==> src/rtl/seg_scan_n_if.sv <==
// Bus between the score/timer logic and the seg_scan_n display driver.
// The master side writes display data; the slave side (the driver) returns the pin-level signals.
interface seg_scan_n_if #(
    parameter int DIGITS = 4
);
    // load is a single-cycle strobe with no back-pressure: whenever load is high on a
    // clock edge, digits_in/dp_in/blank_in/bright are captured that same edge.
    logic                  load;
    logic [4*DIGITS-1:0]   digits_in;
    logic [DIGITS-1:0]     dp_in;
    logic [DIGITS-1:0]     blank_in;
    logic [3:0]            bright;
    logic [6:0]            seg;
    logic                  dp;
    logic [DIGITS-1:0]     an;
    logic                  frame_done;

    modport master (
        output load, digits_in, dp_in, blank_in, bright,
        input  seg, dp, an, frame_done
    );

    modport slave (
        input  load, digits_in, dp_in, blank_in, bright,
        output seg, dp, an, frame_done
    );
endinterface

==> src/rtl/seg_scan_n.sv <==
// Multiplexed common-anode 7-segment scan driver for DIGITS digits with a double-buffered display.
// Optional leading-zero blanking is enabled by defining SEG_SCAN_LZB_EN.
module seg_scan_n #(
    parameter int DIGITS      = 4,
    parameter int REFRESH_DIV = 100000
) (
    input  logic         clk,
    input  logic         rst_n,
    seg_scan_n_if.slave  bus
);
    localparam int SLOT16 = REFRESH_DIV / 16;
    localparam int PCW    = $clog2(REFRESH_DIV);
    localparam int MW     = $clog2(SLOT16) + 1;
    localparam int PW     = 4 + MW;
    localparam int SW     = (DIGITS > 1) ? $clog2(DIGITS) : 1;

    logic [PCW-1:0]        pc_q, pc_d;
    logic [SW-1:0]         sel_q, sel_d;
    logic                  pending_q, pending_d;

    logic [4*DIGITS-1:0]   digits_sh_q, digits_sh_d;
    logic [DIGITS-1:0]     dp_sh_q, dp_sh_d;
    logic [DIGITS-1:0]     blank_sh_q, blank_sh_d;
    logic [3:0]            bright_sh_q, bright_sh_d;

    logic [4*DIGITS-1:0]   digits_act_q, digits_act_d;
    logic [DIGITS-1:0]     dp_act_q, dp_act_d;
    logic [DIGITS-1:0]     blank_act_q, blank_act_d;
    logic [3:0]            bright_act_q, bright_act_d;

    logic [DIGITS-1:0]     an_q, an_d;
    logic [6:0]            seg_q, seg_d;
    logic                  dp_q, dp_d;
    logic                  frame_done_q, frame_done_d;

    logic                  slot_term;
    logic                  wrap;
    logic [PW-1:0]         thresh;
    logic                  on_time;
    logic [3:0]            nibble;
    logic                  dig_blank;
    logic [DIGITS-1:0]     lz_mask;

    function automatic logic [6:0] decode(input logic [3:0] v);
        case (v)
            4'h0: decode = 7'b0000001;
            4'h1: decode = 7'b1001111;
            4'h2: decode = 7'b0010010;
            4'h3: decode = 7'b0000110;
            4'h4: decode = 7'b1001100;
            4'h5: decode = 7'b0100100;
            4'h6: decode = 7'b0100000;
            4'h7: decode = 7'b0001111;
            4'h8: decode = 7'b0000000;
            4'h9: decode = 7'b0000100;
            4'hA: decode = 7'b0001000;
            4'hB: decode = 7'b1100000;
            4'hC: decode = 7'b0110001;
            4'hD: decode = 7'b1000010;
            4'hE: decode = 7'b0110000;
            default: decode = 7'b0111000;
        endcase
    endfunction

    assign slot_term = (pc_q == PCW'(REFRESH_DIV - 1));
    assign wrap      = slot_term && (sel_q == SW'(DIGITS - 1));

`ifdef SEG_SCAN_LZB_EN
    // Suppress zeros from the most significant digit down; digit 0 always stays visible.
    logic lz_run;
    always_comb begin
        lz_mask = '0;
        lz_run  = 1'b1;
        for (int i = DIGITS - 1; i >= 1; i--) begin
            if (lz_run && (digits_act_q[4*i +: 4] == 4'h0) && !dp_act_q[i]) begin
                lz_mask[i] = 1'b1;
            end else begin
                lz_run = 1'b0;
            end
        end
    end
`else
    assign lz_mask = '0;
`endif

    always_comb begin
        pc_d  = slot_term ? '0 : pc_q + PCW'(1);
        sel_d = sel_q;
        if (slot_term) begin
            sel_d = wrap ? '0 : sel_q + SW'(1);
        end
    end

    // Shadow captures every load; active only changes at the frame wrap so a frame is never torn.
    always_comb begin
        digits_sh_d  = digits_sh_q;
        dp_sh_d      = dp_sh_q;
        blank_sh_d   = blank_sh_q;
        bright_sh_d  = bright_sh_q;
        digits_act_d = digits_act_q;
        dp_act_d     = dp_act_q;
        blank_act_d  = blank_act_q;
        bright_act_d = bright_act_q;
        pending_d    = pending_q;
        if (bus.load) begin
            digits_sh_d = bus.digits_in;
            dp_sh_d     = bus.dp_in;
            blank_sh_d  = bus.blank_in;
            bright_sh_d = bus.bright;
            pending_d   = 1'b1;
        end
        if (wrap) begin
            if (bus.load) begin
                digits_act_d = bus.digits_in;
                dp_act_d     = bus.dp_in;
                blank_act_d  = bus.blank_in;
                bright_act_d = bus.bright;
                pending_d    = 1'b0;
            end else if (pending_q) begin
                digits_act_d = digits_sh_q;
                dp_act_d     = dp_sh_q;
                blank_act_d  = blank_sh_q;
                bright_act_d = bright_sh_q;
                pending_d    = 1'b0;
            end
        end
    end

    // (bright+1)*SLOT16 written as bright*SLOT16+SLOT16 so the 4-bit operand never overflows.
    assign thresh    = PW'(bright_act_q) * PW'(SLOT16) + PW'(SLOT16);
    assign on_time   = ({1'b0, pc_q} < thresh);
    assign nibble    = digits_act_q[{sel_q, 2'b00} +: 4];
    assign dig_blank = blank_act_q[sel_q] | lz_mask[sel_q];

    always_comb begin
        an_d         = '1;
        seg_d        = 7'h7F;
        dp_d         = 1'b1;
        frame_done_d = wrap;
        if (!dig_blank) begin
            seg_d = decode(nibble);
            dp_d  = ~dp_act_q[sel_q];
            if (on_time) begin
                an_d = ~(DIGITS'(1) << sel_q);
            end
        end
    end

    always_ff @(posedge clk) begin
        if (!rst_n) begin
            pc_q         <= '0;
            sel_q        <= '0;
            pending_q    <= 1'b0;
            digits_sh_q  <= '0;
            dp_sh_q      <= '0;
            blank_sh_q   <= '1;
            bright_sh_q  <= 4'hF;
            digits_act_q <= '0;
            dp_act_q     <= '0;
            blank_act_q  <= '1;
            bright_act_q <= 4'hF;
            an_q         <= '1;
            seg_q        <= 7'h7F;
            dp_q         <= 1'b1;
            frame_done_q <= 1'b0;
        end else begin
            pc_q         <= pc_d;
            sel_q        <= sel_d;
            pending_q    <= pending_d;
            digits_sh_q  <= digits_sh_d;
            dp_sh_q      <= dp_sh_d;
            blank_sh_q   <= blank_sh_d;
            bright_sh_q  <= bright_sh_d;
            digits_act_q <= digits_act_d;
            dp_act_q     <= dp_act_d;
            blank_act_q  <= blank_act_d;
            bright_act_q <= bright_act_d;
            an_q         <= an_d;
            seg_q        <= seg_d;
            dp_q         <= dp_d;
            frame_done_q <= frame_done_d;
        end
    end

    assign bus.an         = an_q;
    assign bus.seg        = seg_q;
    assign bus.dp         = dp_q;
    assign bus.frame_done = frame_done_q;
endmodule

==> src/flat_wrapper.sv <==
// flat-port wrapper written by rule: the top's interface ports become plain ports
module seg_scan_n_flat 
#(
    parameter int DIGITS      = 4,
    parameter int REFRESH_DIV = 100000
)
  (clk, rst_n, bus_load, bus_digits_in, bus_dp_in, bus_blank_in, bus_bright, bus_seg, bus_dp, bus_an, bus_frame_done);
  seg_scan_n_if #(.DIGITS(DIGITS)) bus_i ();
  input  logic clk;
  input  logic rst_n;
  input wire logic [$bits(bus_i.load)-1:0] bus_load;
  input wire logic [$bits(bus_i.digits_in)-1:0] bus_digits_in;
  input wire logic [$bits(bus_i.dp_in)-1:0] bus_dp_in;
  input wire logic [$bits(bus_i.blank_in)-1:0] bus_blank_in;
  input wire logic [$bits(bus_i.bright)-1:0] bus_bright;
  output wire logic [$bits(bus_i.seg)-1:0] bus_seg;
  output wire logic [$bits(bus_i.dp)-1:0] bus_dp;
  output wire logic [$bits(bus_i.an)-1:0] bus_an;
  output wire logic [$bits(bus_i.frame_done)-1:0] bus_frame_done;
  assign bus_i.load = bus_load;
  assign bus_i.digits_in = bus_digits_in;
  assign bus_i.dp_in = bus_dp_in;
  assign bus_i.blank_in = bus_blank_in;
  assign bus_i.bright = bus_bright;
  assign bus_seg = bus_i.seg;
  assign bus_dp = bus_i.dp;
  assign bus_an = bus_i.an;
  assign bus_frame_done = bus_i.frame_done;
  seg_scan_n #(.DIGITS(DIGITS), .REFRESH_DIV(REFRESH_DIV)) u_core (.clk(clk), .rst_n(rst_n), .bus(bus_i));
endmodule
==> config.mk <==
export PLATFORM = asap7
export DESIGN_NAME = seg_scan_n_flat
export DESIGN_NICKNAME = d
export VERILOG_FILES = /design/src/rtl/seg_scan_n_if.sv /design/src/rtl/seg_scan_n.sv /design/src/flat_wrapper.sv
export SDC_FILE = /design/constraint.sdc
export NUM_CORES = 1
export LEC_CHECK = 0
export CAP_MARGIN = 20
export CELL_PAD_IN_SITES_DETAIL_PLACEMENT = 2
export CELL_PAD_IN_SITES_GLOBAL_PLACEMENT = 2
export CORE_UTILIZATION = 30
export CORNER = BC
export DETAILED_ROUTE_END_ITERATION = 16
export DONT_BUFFER_PORTS = 1
export PLACE_DENSITY_LB_ADDON = 0.1
export SETUP_SLACK_MARGIN = 5.0
export SLEW_MARGIN = 10
export SYNTH_ARGS = -nofsm -noshare
export SYNTH_HDL_FRONTEND = slang
export SYNTH_SLANG_ARGS = --single-unit
==> constraint.sdc <==
# times in ps, capacitances in fF
create_clock -name clk -period 260 [get_ports clk]
set_input_delay 26 -clock clk [delete_from_list [all_inputs] [get_ports clk]]
set_output_delay 26 -clock clk [all_outputs]
set_load 2 [all_outputs]
==> asap7_excerpts/config.mk <==
# From asap7/config.mk (excerpt)
# The design's config.mk overrides what is set with ?=.
export DONT_USE_CELLS          = *x1p*_ASAP7* *xp*_ASAP7*
export DONT_USE_CELLS          += SDF* ICG*
export PLACE_DENSITY ?= 0.60
export MIN_ROUTING_LAYER       ?= M2
export MIN_CLK_ROUTING_LAYER   ?= M4
export MAX_ROUTING_LAYER       ?= M7
==> asap7_excerpts/tech.lef <==
# From asap7/lef/asap7_tech_1x_201209.lef (excerpt)
LAYER M2
  TYPE ROUTING ;
  DIRECTION HORIZONTAL ;
  WIDTH 0.018 ;
  PITCH 0.045 0.036 ;
END M2
LAYER M3
  TYPE ROUTING ;
  DIRECTION VERTICAL ;
  PITCH 0.036 ;
  WIDTH 0.018 ;
END M3
LAYER M4
  TYPE ROUTING ;
  DIRECTION HORIZONTAL ;
  PITCH 0.048 ;
  WIDTH 0.024 ;
END M4
LAYER M5
  TYPE ROUTING ;
  DIRECTION VERTICAL ;
  PITCH 0.048 ;
  WIDTH 0.024 ;
END M5
LAYER M6
  TYPE ROUTING ;
  DIRECTION HORIZONTAL ;
  PITCH 0.064 ;
  WIDTH 0.032 ;
END M6
LAYER M7
  TYPE ROUTING ;
  DIRECTION VERTICAL ;
  PITCH 0.064 ;
  WIDTH 0.032 ;
  TYPE ROUTING ;
  DIRECTION VERTICAL ;
END M7
# From asap7/lef/asap7sc7p5t_28_R_1x_220121a.lef (excerpt)
SITE asap7sc7p5t
  CLASS CORE ;
  SIZE 0.054 BY 0.270 ;
END asap7sc7p5t
==> asap7_excerpts/setRC.tcl <==
# From asap7/setRC.tcl (excerpt)
# Resistance in kohm and capacitance in fF, per um of wire. Final timing uses extracted values instead.
set_layer_rc -layer M2 -resistance 4.62311E-02 -capacitance 1.84542E-01
set_layer_rc -layer M3 -resistance 3.63251E-02 -capacitance 1.53955E-01
set_layer_rc -layer M4 -resistance 2.03083E-02 -capacitance 1.89434E-01
set_layer_rc -layer M5 -resistance 1.93005E-02 -capacitance 1.71593E-01
set_layer_rc -layer M6 -resistance 1.18619E-02 -capacitance 1.76146E-01
set_layer_rc -layer M7 -resistance 1.25311E-02 -capacitance 1.47030E-01
set_wire_rc -signal -resistance 3.23151E-02 -capacitance 1.73323E-01
set_wire_rc -clock -resistance 5.13971E-02 -capacitance 1.44549E-01
==> asap7_excerpts/cells.lib <==
/* An excerpt, not the whole library; the values are those that the flow read. It holds, for a
   selection of cell families, the type with the most total area after synthesis of the first run.
   Some cells of the worst setup path after layout of the first run are included. Some of that
   path's arcs have their delay table, in full. All files have the units and conditions of the
   first. Other cells, attributes and tables are omitted. */
/* asap7/lib/NLDM/asap7sc7p5t_INVBUF_RVT_FF_nldm_220122.lib.gz */
library (asap7sc7p5t_INVBUF_RVT_FF_nldm_211120) {
  delay_model : table_lookup;
  capacitive_load_unit (1,ff);
  leakage_power_unit : "1pW";
  time_unit : "1ps";
  voltage_unit : "1V";
  nom_temperature : 0;
  nom_voltage : 0.77;
  operating_conditions (PVT_0P77V_0C) {
    process : 1;
    temperature : 0;
    voltage : 0.77;
  }
  cell (BUFx2_ASAP7_75t_R) {
    area : 0.0729;
    leakage_power () {
      value : 86.9786;
    }
    pin (Y) {
      direction : output;
      function : "A";
    }
    pin (A) {
      direction : input;
      capacitance : 0.577042;
    }
  }
}
/* asap7/lib/NLDM/asap7sc7p5t_OA_RVT_FF_nldm_211120.lib.gz */
library (asap7sc7p5t_OA_RVT_FF_nldm_211120) {
  cell (OA211x2_ASAP7_75t_R) {
    area : 0.11664;
    leakage_power () {
      value : 109.87;
    }
    pin (Y) {
      direction : output;
      function : "(A1 * B * C) + (A2 * B * C)";
    }
    pin (A1) {
      direction : input;
      capacitance : 0.541166;
    }
    pin (A2) {
      direction : input;
      capacitance : 0.570419;
    }
    pin (B) {
      direction : input;
      capacitance : 0.437017;
    }
    pin (C) {
      direction : input;
      capacitance : 0.447261;
    }
  }
}
/* asap7/lib/NLDM/asap7sc7p5t_SIMPLE_RVT_FF_nldm_211120.lib.gz */
library (asap7sc7p5t_SIMPLE_RVT_FF_nldm_250407) {
  lu_table_template (delay_template_7x7) {
    variable_1 : input_net_transition;
    variable_2 : total_output_net_capacitance;
  }
  cell (AND2x2_ASAP7_75t_R) {
    area : 0.08748;
    cell_leakage_power : 91.3895;
    leakage_power () {
      value : 91.3895;
    }
    pin (Y) {
      direction : output;
      function : "(A * B)";
    }
    pin (A) {
      direction : input;
      capacitance : 0.565527;
    }
    pin (B) {
      direction : input;
      capacitance : 0.577011;
    }
  }
  cell (AND3x2_ASAP7_75t_R) {
    area : 0.10206;
    pin (Y) {
      direction : output;
      function : "(A * B * C)";
      timing () {
        related_pin : "C";
        timing_sense : positive_unate;
        timing_type : combinational;
        cell_rise (delay_template_7x7) {
          index_1 ("5, 10, 20, 40, 80, 160, 320");
          index_2 ("1.44, 2.88, 5.76, 11.52, 23.04, 46.08, 92.16");
          values ( \
            "20.8595, 23.7911, 28.6501, 37.0738, 52.7043, 83.2407, 144.086", \
            "21.5565, 24.4839, 29.3456, 37.7633, 53.3973, 83.9436, 144.774", \
            "22.8341, 25.763, 30.6164, 39.0352, 54.6688, 85.2211, 146.055", \
            "24.8464, 27.8319, 32.7705, 41.267, 56.9442, 87.4818, 148.321", \
            "27.9655, 31.0326, 36.036, 44.6269, 60.4475, 91.0697, 151.908", \
            "32.5601, 35.8158, 40.9738, 49.7267, 65.5362, 96.2103, 157.218", \
            "38.5549, 42.1204, 47.6565, 56.7682, 72.9357, 103.655, 164.643" \
          );
        }
      }
    }
    pin (A) {
      direction : input;
      capacitance : 0.654126;
    }
    pin (B) {
      direction : input;
      capacitance : 0.612335;
    }
    pin (C) {
      direction : input;
      capacitance : 0.645518;
    }
  }
  cell (NAND2x1_ASAP7_75t_R) {
    area : 0.08748;
    cell_leakage_power : 73.0228;
    leakage_power () {
      value : 73.0228;
    }
    pin (Y) {
      direction : output;
      function : "(!A) + (!B)";
    }
    pin (A) {
      direction : input;
      capacitance : 1.07898;
    }
    pin (B) {
      direction : input;
      capacitance : 1.08055;
    }
  }
  cell (OR2x2_ASAP7_75t_R) {
    area : 0.08748;
    pin (Y) {
      direction : output;
      function : "(A) + (B)";
      timing () {
        related_pin : "A";
        timing_sense : positive_unate;
        timing_type : combinational;
        cell_fall (delay_template_7x7) {
          index_1 ("5, 10, 20, 40, 80, 160, 320");
          index_2 ("1.44, 2.88, 5.76, 11.52, 23.04, 46.08, 92.16");
          values ( \
            "16.6202, 19.0773, 23.1727, 30.3887, 44.0183, 70.8838, 124.417", \
            "17.8061, 20.2612, 24.362, 31.584, 45.2245, 72.0898, 125.627", \
            "20.041, 22.4971, 26.5933, 33.8285, 47.4623, 74.31, 127.844", \
            "23.4809, 26.0188, 30.2268, 37.5396, 51.2088, 78.0433, 131.603", \
            "28.4383, 31.1127, 35.4661, 42.9243, 56.6673, 83.543, 137.121", \
            "35.5634, 38.444, 43.0284, 50.6756, 64.5327, 91.4871, 145.055", \
            "45.8059, 49.0244, 54.0396, 62.037, 76.1454, 103.123, 156.634" \
          );
        }
      }
    }
    pin (A) {
      direction : input;
      capacitance : 0.574119;
    }
    pin (B) {
      direction : input;
      capacitance : 0.572042;
    }
  }
}
/* asap7/lib/NLDM/asap7sc7p5t_SEQ_RVT_FF_nldm_220123.lib */
library (asap7sc7p5t_SEQ_RVT_FF_nldm_220123) {
  cell (DFFHQNx1_ASAP7_75t_R) {
    area : 0.2916;
    leakage_power () {
      value : 150.698;
    }
    pin (QN) {
      direction : output;
      function : "IQN";
    }
    pin (CLK) {
      direction : input;
      capacitance : 0.52201;
    }
    pin (D) {
      direction : input;
      capacitance : 0.62135;
    }
    ff (IQN,IQNN) {
      clocked_on : "CLK";
      next_state : "!D";
    }
  }
}
# --- Cells and area after synthesis of the first run, for the excerpt's cell types ---
synth_cell_usage:
  columns: ["cell_type", "count", "area_um2"]
  rows:
  - ["DFFHQNx1", 89, 25.952]
  - ["NAND2x1", 101, 8.835]
  - ["OA211x2", 34, 3.966]
  - ["AND2x2", 36, 3.149]
  - ["BUFx2", 43, 3.135]
  - ["OR2x2", 17, 1.487]
  - ["AND3x2", 1, 0.102]
  - ["other types (29)", 243, 23.328]
  - ["all cells", 564, 69.955]

# --- Slew, load and delay along the final worst setup path of the first run ---
# With extracted wires. A load is pins plus wire; the timer also models wire resistance, so a delay can differ from the table's value at that load.
layout_path_start:
  path_kind: "reg-to-reg"
  launch_clock_arrival_ps: 48.9
layout_arcs:
  columns: ["cell_type", "pins", "edge_in_out", "wire_delay_in_ps", "input_slew_ps", "output_load_fF", "cell_delay_ps"]
  rows:
  - ["DFFHQNx1", "CLK to QN", "rise to fall", 0.0, 20.8, 1.48, 40.3]
  - ["OR5x1", "D to Y", "fall to fall", 0.1, 17.6, 4.02, 44.6]
  - ["OR5x2", "B to Y", "fall to fall", 0.6, 29.7, 1.99, 41.3]
  - ["OR2x6", "A to Y", "fall to fall", 0.2, 15.5, 3.15, 21.4]
  - ["OR5x1", "B to Y", "fall to fall", 0.2, 8.3, 3.43, 37.9]
  - ["OR2x2", "A to Y", "fall to fall", 0.6, 26.3, 1.82, 21.7]
  - ["NAND2x1", "B to Y", "fall to rise", 0.1, 9.3, 0.69, 7.5]
  - ["AND3x2", "C to Y", "rise to rise", 0.1, 10.3, 0.73, 20.1]
layout_capture:
  t_arrival_ps: 285.8
  t_required_ps: 303.0
  path_slack_ps: 17.2

==> results.toml, run 1 <==
[run_status]
status = "finished, final reports clean"

[global_routing]
grt_pass1_wl_mm = 2.554
grt_usage_pct = 6.678
grt_busiest_layer = "M3"
gr-usage-m3_pct = 14.50
overflow = 0
use_m4_pct = 1.797
grt_pass1_vias = 5045
use_m2_pct = 14.35
grt_max_degree = 58

[logic_synthesis]
synthTopCellsByArea = "DFFHQNx1, NAND2x1, OA211x2"
syn_area_per_cell_um2 = 0.1240
synth_top_cell_by_area = "DFFHQNx1"
syn-cell-area_um2 = 69.96
syn-instance-count = 564
yosysSeqAreaShare_pct = 37.10
netlist.area_leader.share_pct = 37.10
synth_seq_cells = 89
synth_cell_types = 36
synthesis.nets = 595
ys_warn_count = 1

[final_layout]
final_net_count = 664
nFillCells = 1360
final_area_um2 = 80.41
diodes = 0
regArea_um2 = 25.95
area_growth_pct = 14.94
mostFrequentLayoutCells = "NAND2x1, DFFHQNx1, BUFx2, INVx1, AND2x2"
final_common_cell = "NAND2x1"
drive_gt1_share_pct = 40.13
multiInputGateArea_um2 = 38.45

[die]
rows = 56
die_w_um = 17.27
die_h_um = 17.27
io_pins = 44
start_util_pct = 30.38
die-area_um2 = 298.3
core_um2 = 230.2

[power]
p_leak_nw = 54.89
total_power_uw = 984.6
peakVddDrop_v = 0.003695
p_switching_uw = 253.0
pwr-share-clk_pct = 36.8
power_frac_comb_pct = 9.4
p_int_uw = 731.5
switching_share_pct = 25.70
power.density_nw_per_um2 = 12240
p_seq_share_pct = 53.8

[setup_path]
max_stage_delay_ps = 45
slowest_stage = "OR5x1"
crit_family = "simple AND/OR/NAND/NOR gates"
crit_path_start_kind = "flop"
cp_max_fo = 5
cp-end-kind = "flop"
path_cells = "OR5x1 > OR5x2 > OR2x6 > OR5x1 > OR2x2 > NAND2x1 > AND3x2"
required_ps = 303
worstSetupPathType = "flop to flop"
arrival_ps = 286
crit_buf_inv = 0
cp_common_cell = "OR5x1"

[timing]
max_freq_mhz = 4119
fin_crit_sh_pct = 93.38
rsz0062_at_grt = "false"
slew_viol_final = 0
finalSetupViolations = 0
tightest_slew_ps = 173.3
layout_min_cycle_time_ps = 242.8
slew_headroom_pct = 45.84
finalHoldViolCount = 0
fin_skew_ps = 4.223
whs_ps = 2.411

[drt]
via_per_inst = 6.560
firstDrtPassIters = 3
drt-total-wl_mm = 1.613
vias = 4920
drc_errors = 0
drt_iter0_drc = 104
drt-m2-wl_um = 682
ant_nets = 0
routed-wl-m3_um = 840
routedWlPerCell_um = 2.151
m4WireLength_um = 52

[clock_network]
cts_tree = "done"
insertion_delay_ps = 51
cts.path.max_buffers = 2
root_buffer = "BUFx4"
cts_num_sinks = 89
cts_made_buffers = 9
postCtsSetupBuffers = 0
clk_pin_slew_ps = 22
htreeDepth = 3

[placement]
hpwl_mm = 1.148
port_buffers = 0
dpl_cell_area_um2 = 72.93
place.gp.congestion = 0.5707

[job]
cap_violations = 0

[worst_hold_path]
hold_path_class = "primary input to flop"
-- per-stage QoR --
step	cells	setup TNS (ps)	worst slack, ps	util, %
4_1_cts	742	0	16.69	34.67
3_5_place_dp	664	0	13.65	31.67
3_3_place_gp	664	0	15.94	31.67
2_1_floorplan	564	-4.039	-4.039	-
5_1_grt	750	0	9.186	34.92
6_report	750	0	17.20	34.92
-- path summary, 6_finish.rpt --
path,to,from,slack (ps),cells after the start
max,u_core.pc_q[16],u_core.pc_q[3],17,7
min,u_core.blank_act_q[2],bus_blank_in[2],2,4
max reg2reg,u_core.pc_q[16],u_core.pc_q[3],17,7
min reg2reg,u_core.blank_act_q[0],u_core.blank_act_q[0],50,2
-- metal layers --
layer  part of all wire [%]  vias up
M7                        0        -
M6                        0        0
M3                       52       91
M4                      3.2       38
M1                        -     2051
M2                       42     2740
M5                      2.4        0
-- tightest hold or removal path: stages --
cell	delay, ps
BUFx2	11
OAI21x1	9
NAND2x1	5
AO21x1	14
-- state kept, by name (all words and copies together), names as in the netlist, 7 cells and up --
register / cells
u_core.bus.seg: 7
u_core.digits_sh_q: 16
u_core.pc_q: 17
u_core.digits_act_q: 16
-- synthesized netlist by cell type (all sizes together) --
master,count
NOR3,1
BUF,47
AOI22,1
OA222,1
OA22,2
AND4,11
AO221,10
OA211,34
XOR2,3
AO22,3
AOI211,2
AND5,1
OA221,1
OR2,18
OR5,4
AND3,24
AO32,4
AND2,36
MAJ,2
OAI21,17
AOI21,6
OA21,27
AO21,30
DFFHQN,89
XNOR2,8
NOR2,10
OR4,8
OAI22,1
INV,46
NAND2,101
OR3,16
-- power by group through the flow --
| stage | Combinational [mW] | Sequential (mW) | Clock [mW] |
|---|---|---|---|
| 2_1_floorplan | 0.0556 | 0.552 | 0 |
| 3_3_place_gp | 0.0575 | 0.551 | 0 |
| 3_5_place_dp | 0.0581 | 0.551 | 0 |
| 4_1_cts | 0.0904 | 0.530 | 0.370 |
| 5_1_grt | 0.0979 | 0.530 | 0.386 |
| 6_report | 0.0925 | 0.530 | 0.362 |
-- logic make-up after synthesis --
family	count (synthesis)	share of synthesized area [%]
simple gates	230	29.64
compound gates	139	22.43
buf+inv	93	7.941
flops	89	37.10
xor+xnor	11	2.522
fa+ha+maj	2	0.3752
-- final cells by class --
class                   instances  share of cell area [%]
inverters                      46                   2.520
clock inverters                 5                   1.179
repair buffers                105                   10.37
flip-flops and latches         89                   32.28
multi-input cells             382                   47.82
well taps                     112                   4.062
clock buffers                  11                   1.777
-- timing repair --
action / 4_1_cts / 5_1_grt
endpoints found under the hold margin: 66 / 8
gates resized for setup: 0 / 0
hold buffers: 62 / 8
Power figures use the tool's default switching activity.
==> run 2, diff against run 1 <==
--- a/config.mk
+++ b/config.mk
@@ -8,6 +8,7 @@
 export CAP_MARGIN = 20
 export CELL_PAD_IN_SITES_DETAIL_PLACEMENT = 2
 export CELL_PAD_IN_SITES_GLOBAL_PLACEMENT = 2
+export CORE_ASPECT_RATIO = 1.5
 export CORE_UTILIZATION = 30
 export CORNER = BC
 export DETAILED_ROUTE_END_ITERATION = 16
==> run 2 against run 1 <==
  * Cell area is 2.0% higher
  * Sequential power hardly changed
  * Via count is 0.85% higher
  * Combinational power is 1% lower
  * Utilization is 1.0 points higher
  * Cell count is 2.9% higher
  * Power is 17% higher
  * Sequential share of layout area is 0.62 points lower
  * Non-clock buffer count is 2 lower
  * Register-to-register slack better by 3 ps
  * Critical path type unchanged
  * Critical endpoint unchanged
  * Largest cell class unchanged
  * Largest power group is now clock
==> results.toml, run 2 (same netlist as run 1, synthesis figures left out) <==
[power]
p_leak_nw = 56.32
total_power_mw = 1.153
power.density_nw_per_um2 = 14060
peakVddDrop_v = 0.004105

[timing]
finalSetupViolations = 0
slew_viol_final = 0
rsz0062_at_grt = "false"
finalHoldViolCount = 0
fin_skew_ps = 4.749
layout_min_cycle_time_ps = 239.7
fin_ws_ps = 20.32
fin_crit_sh_pct = 92.19
tightest_slew_ps = 156.7
max_freq_mhz = 4172
slew_headroom_pct = 51.03

[setup_path]
crit_family = "simple AND/OR/NAND/NOR gates"
max_stage_delay_ps = 41
cp-end-kind = "flop"
slowest_stage = "DFFHQNx1"
r2r_end = "u_core.pc_q[16]"
worstSetupPathType = "flop to flop"
cp_common_cell = "OR5x1"
required_ps = 304
rrSetupSlack_ps = 20
path_cells = "OR5x1 > OR5x2 > OR2x6 > OR5x1 > OR2x2 > NAND2x1 > AND3x2"
arrival_ps = 284
rr_worst_depth = 7
cp_max_fo = 4
r2r_start = "u_core.pc_q[0]"
crit_buf_inv = 0
crit_path_start_kind = "flop"

[final_layout]
final_net_count = 662
largest_register_ffs = 17
top_register = "u_core.pc_q"
nFillCells = 1369
regArea_um2 = 25.95
reg.largest.list = "u_core.pc_q (17), u_core.digits_act_q (16), u_core.digits_sh_q (16)"
multiInputGateArea_um2 = 38.45
final_common_cell = "NAND2x1"
diodes = 0
area_growth_pct = 17.19
mostFrequentLayoutCells = "NAND2x1, DFFHQNx1, BUFx2, INVx1, AND2x2"
drive_gt1_share_pct = 39.94

[die]
io_pins = 44
start_util_pct = 30.68
die_h_um = 20.70
die-area_um2 = 299.5
core_um2 = 228.0
die_w_um = 14.47
rows = 68

[drt]
ant_nets = 0
via_per_inst = 6.427
m4WireLength_um = 54
routedWlPerCell_um = 2.146
drt-total-wl_mm = 1.657
drc_errors = 0
firstDrtPassIters = 4
vias = 4962
drt-m2-wl_um = 655
drt_iter0_drc = 75
routed-wl-m3_um = 905

[clock_network]
clk_pin_slew_ps = 24
root_buffer = "BUFx4"
cts_made_buffers = 9
htreeDepth = 3
insertion_delay_ps = 52
cts_resized = 0
cts_tree = "done"
cts_num_sinks = 89
cts.path.max_buffers = 2

[global_routing]
overflow = 0
grt_max_degree = 58
grt_pass1_vias = 5086
grt_pass1_wl_mm = 2.650
grt_usage_pct = 6.998

[worst_hold_path]
worstHoldEndpoint = "u_core.blank_act_q[1]"
min-delay-start = "bus_blank_in[1]"
hold_path_class = "primary input to flop"
min_path_cells = 4

[placement]
hpwl_mm = 1.212
dp_slack_ps = 14.36
port_buffers = 0
place.gp.congestion = 0.5207

[job]
cap_violations = 0

[run_status]
status = "finished, final reports clean"
==> run 2: stage by stage <==
stage	util, %	std cells	setup TNS, ps	hold WS [ps]	cell area (um^2)
floorplan	-	564	-4.039	29.95	70.10
global placement	32.37	690	0	26.40	73.80
detailed placement	32.37	690	0	26.29	73.80
CTS	35.95	772	0	0.004378	81.98
global route	35.95	772	0	0.3993	81.98
finish	35.95	772	0	2.035	81.98
==> run 2: what timing repair did <==
item / in CTS / in global routing
hold buffers: 66 / 0
setup buffers: 0 / 0
hold endpoints to repair: 65 / 0
==> run 2: cell type report <==
type / instances / area share (%)
timing repair buffer: 103 / 10.03
clock inverter: 2 / 0.5691
clock buffer: 14 / 3.539
inverter: 46 / 2.472
multi-input combinational: 382 / 46.90
tap: 136 / 4.837
sequential: 89 / 31.66
==> run 2: metal layers <==
layer	global-route usage (%)	part of all wire [%]	up-vias
M2	14.17	40	2766
M1	-	-	2047
M3	15.85	55	117
M7	0	0	-
M5	1.943	2.5	0
M6	0	0	0
M4	1.675	3.3	32
==> run 2: tightest hold or removal path: stages <==
cell and delay (ps):
BUFx2 11, OAI21x1 10, NAND2x1 5, AO21x1 13
==> run 2: worst max-delay path by stage <==
stage                                start                       to  slack (ps)  cells past startpoint
global placement    u_core.bright_act_q[0]         u_core.bus.an[0]          17                      8
detailed placement  u_core.bright_act_q[0]         u_core.bus.an[2]          14                      8
CTS                 u_core.bright_act_q[0]         u_core.bus.an[2]          20                      8
floorplan                   u_core.pc_q[2]          u_core.pc_q[16]          -4                      8
finish                      u_core.pc_q[0]          u_core.pc_q[16]          20                      7
global route                u_core.pc_q[7]  u_core.digits_act_q[10]           7                      8
==> run 2: where the power goes <==
group | total, mW | leakage (nW) | switching (mW) | internal, mW
sequential | 0.530 | 13.5 | 0.00562 | 0.524
combinational | 0.0912 | 39.9 | 0.0412 | 0.0500
clock | 0.531 | 2.95 | 0.211 | 0.321
total | 1.15 | 56.3 | 0.257 | 0.895
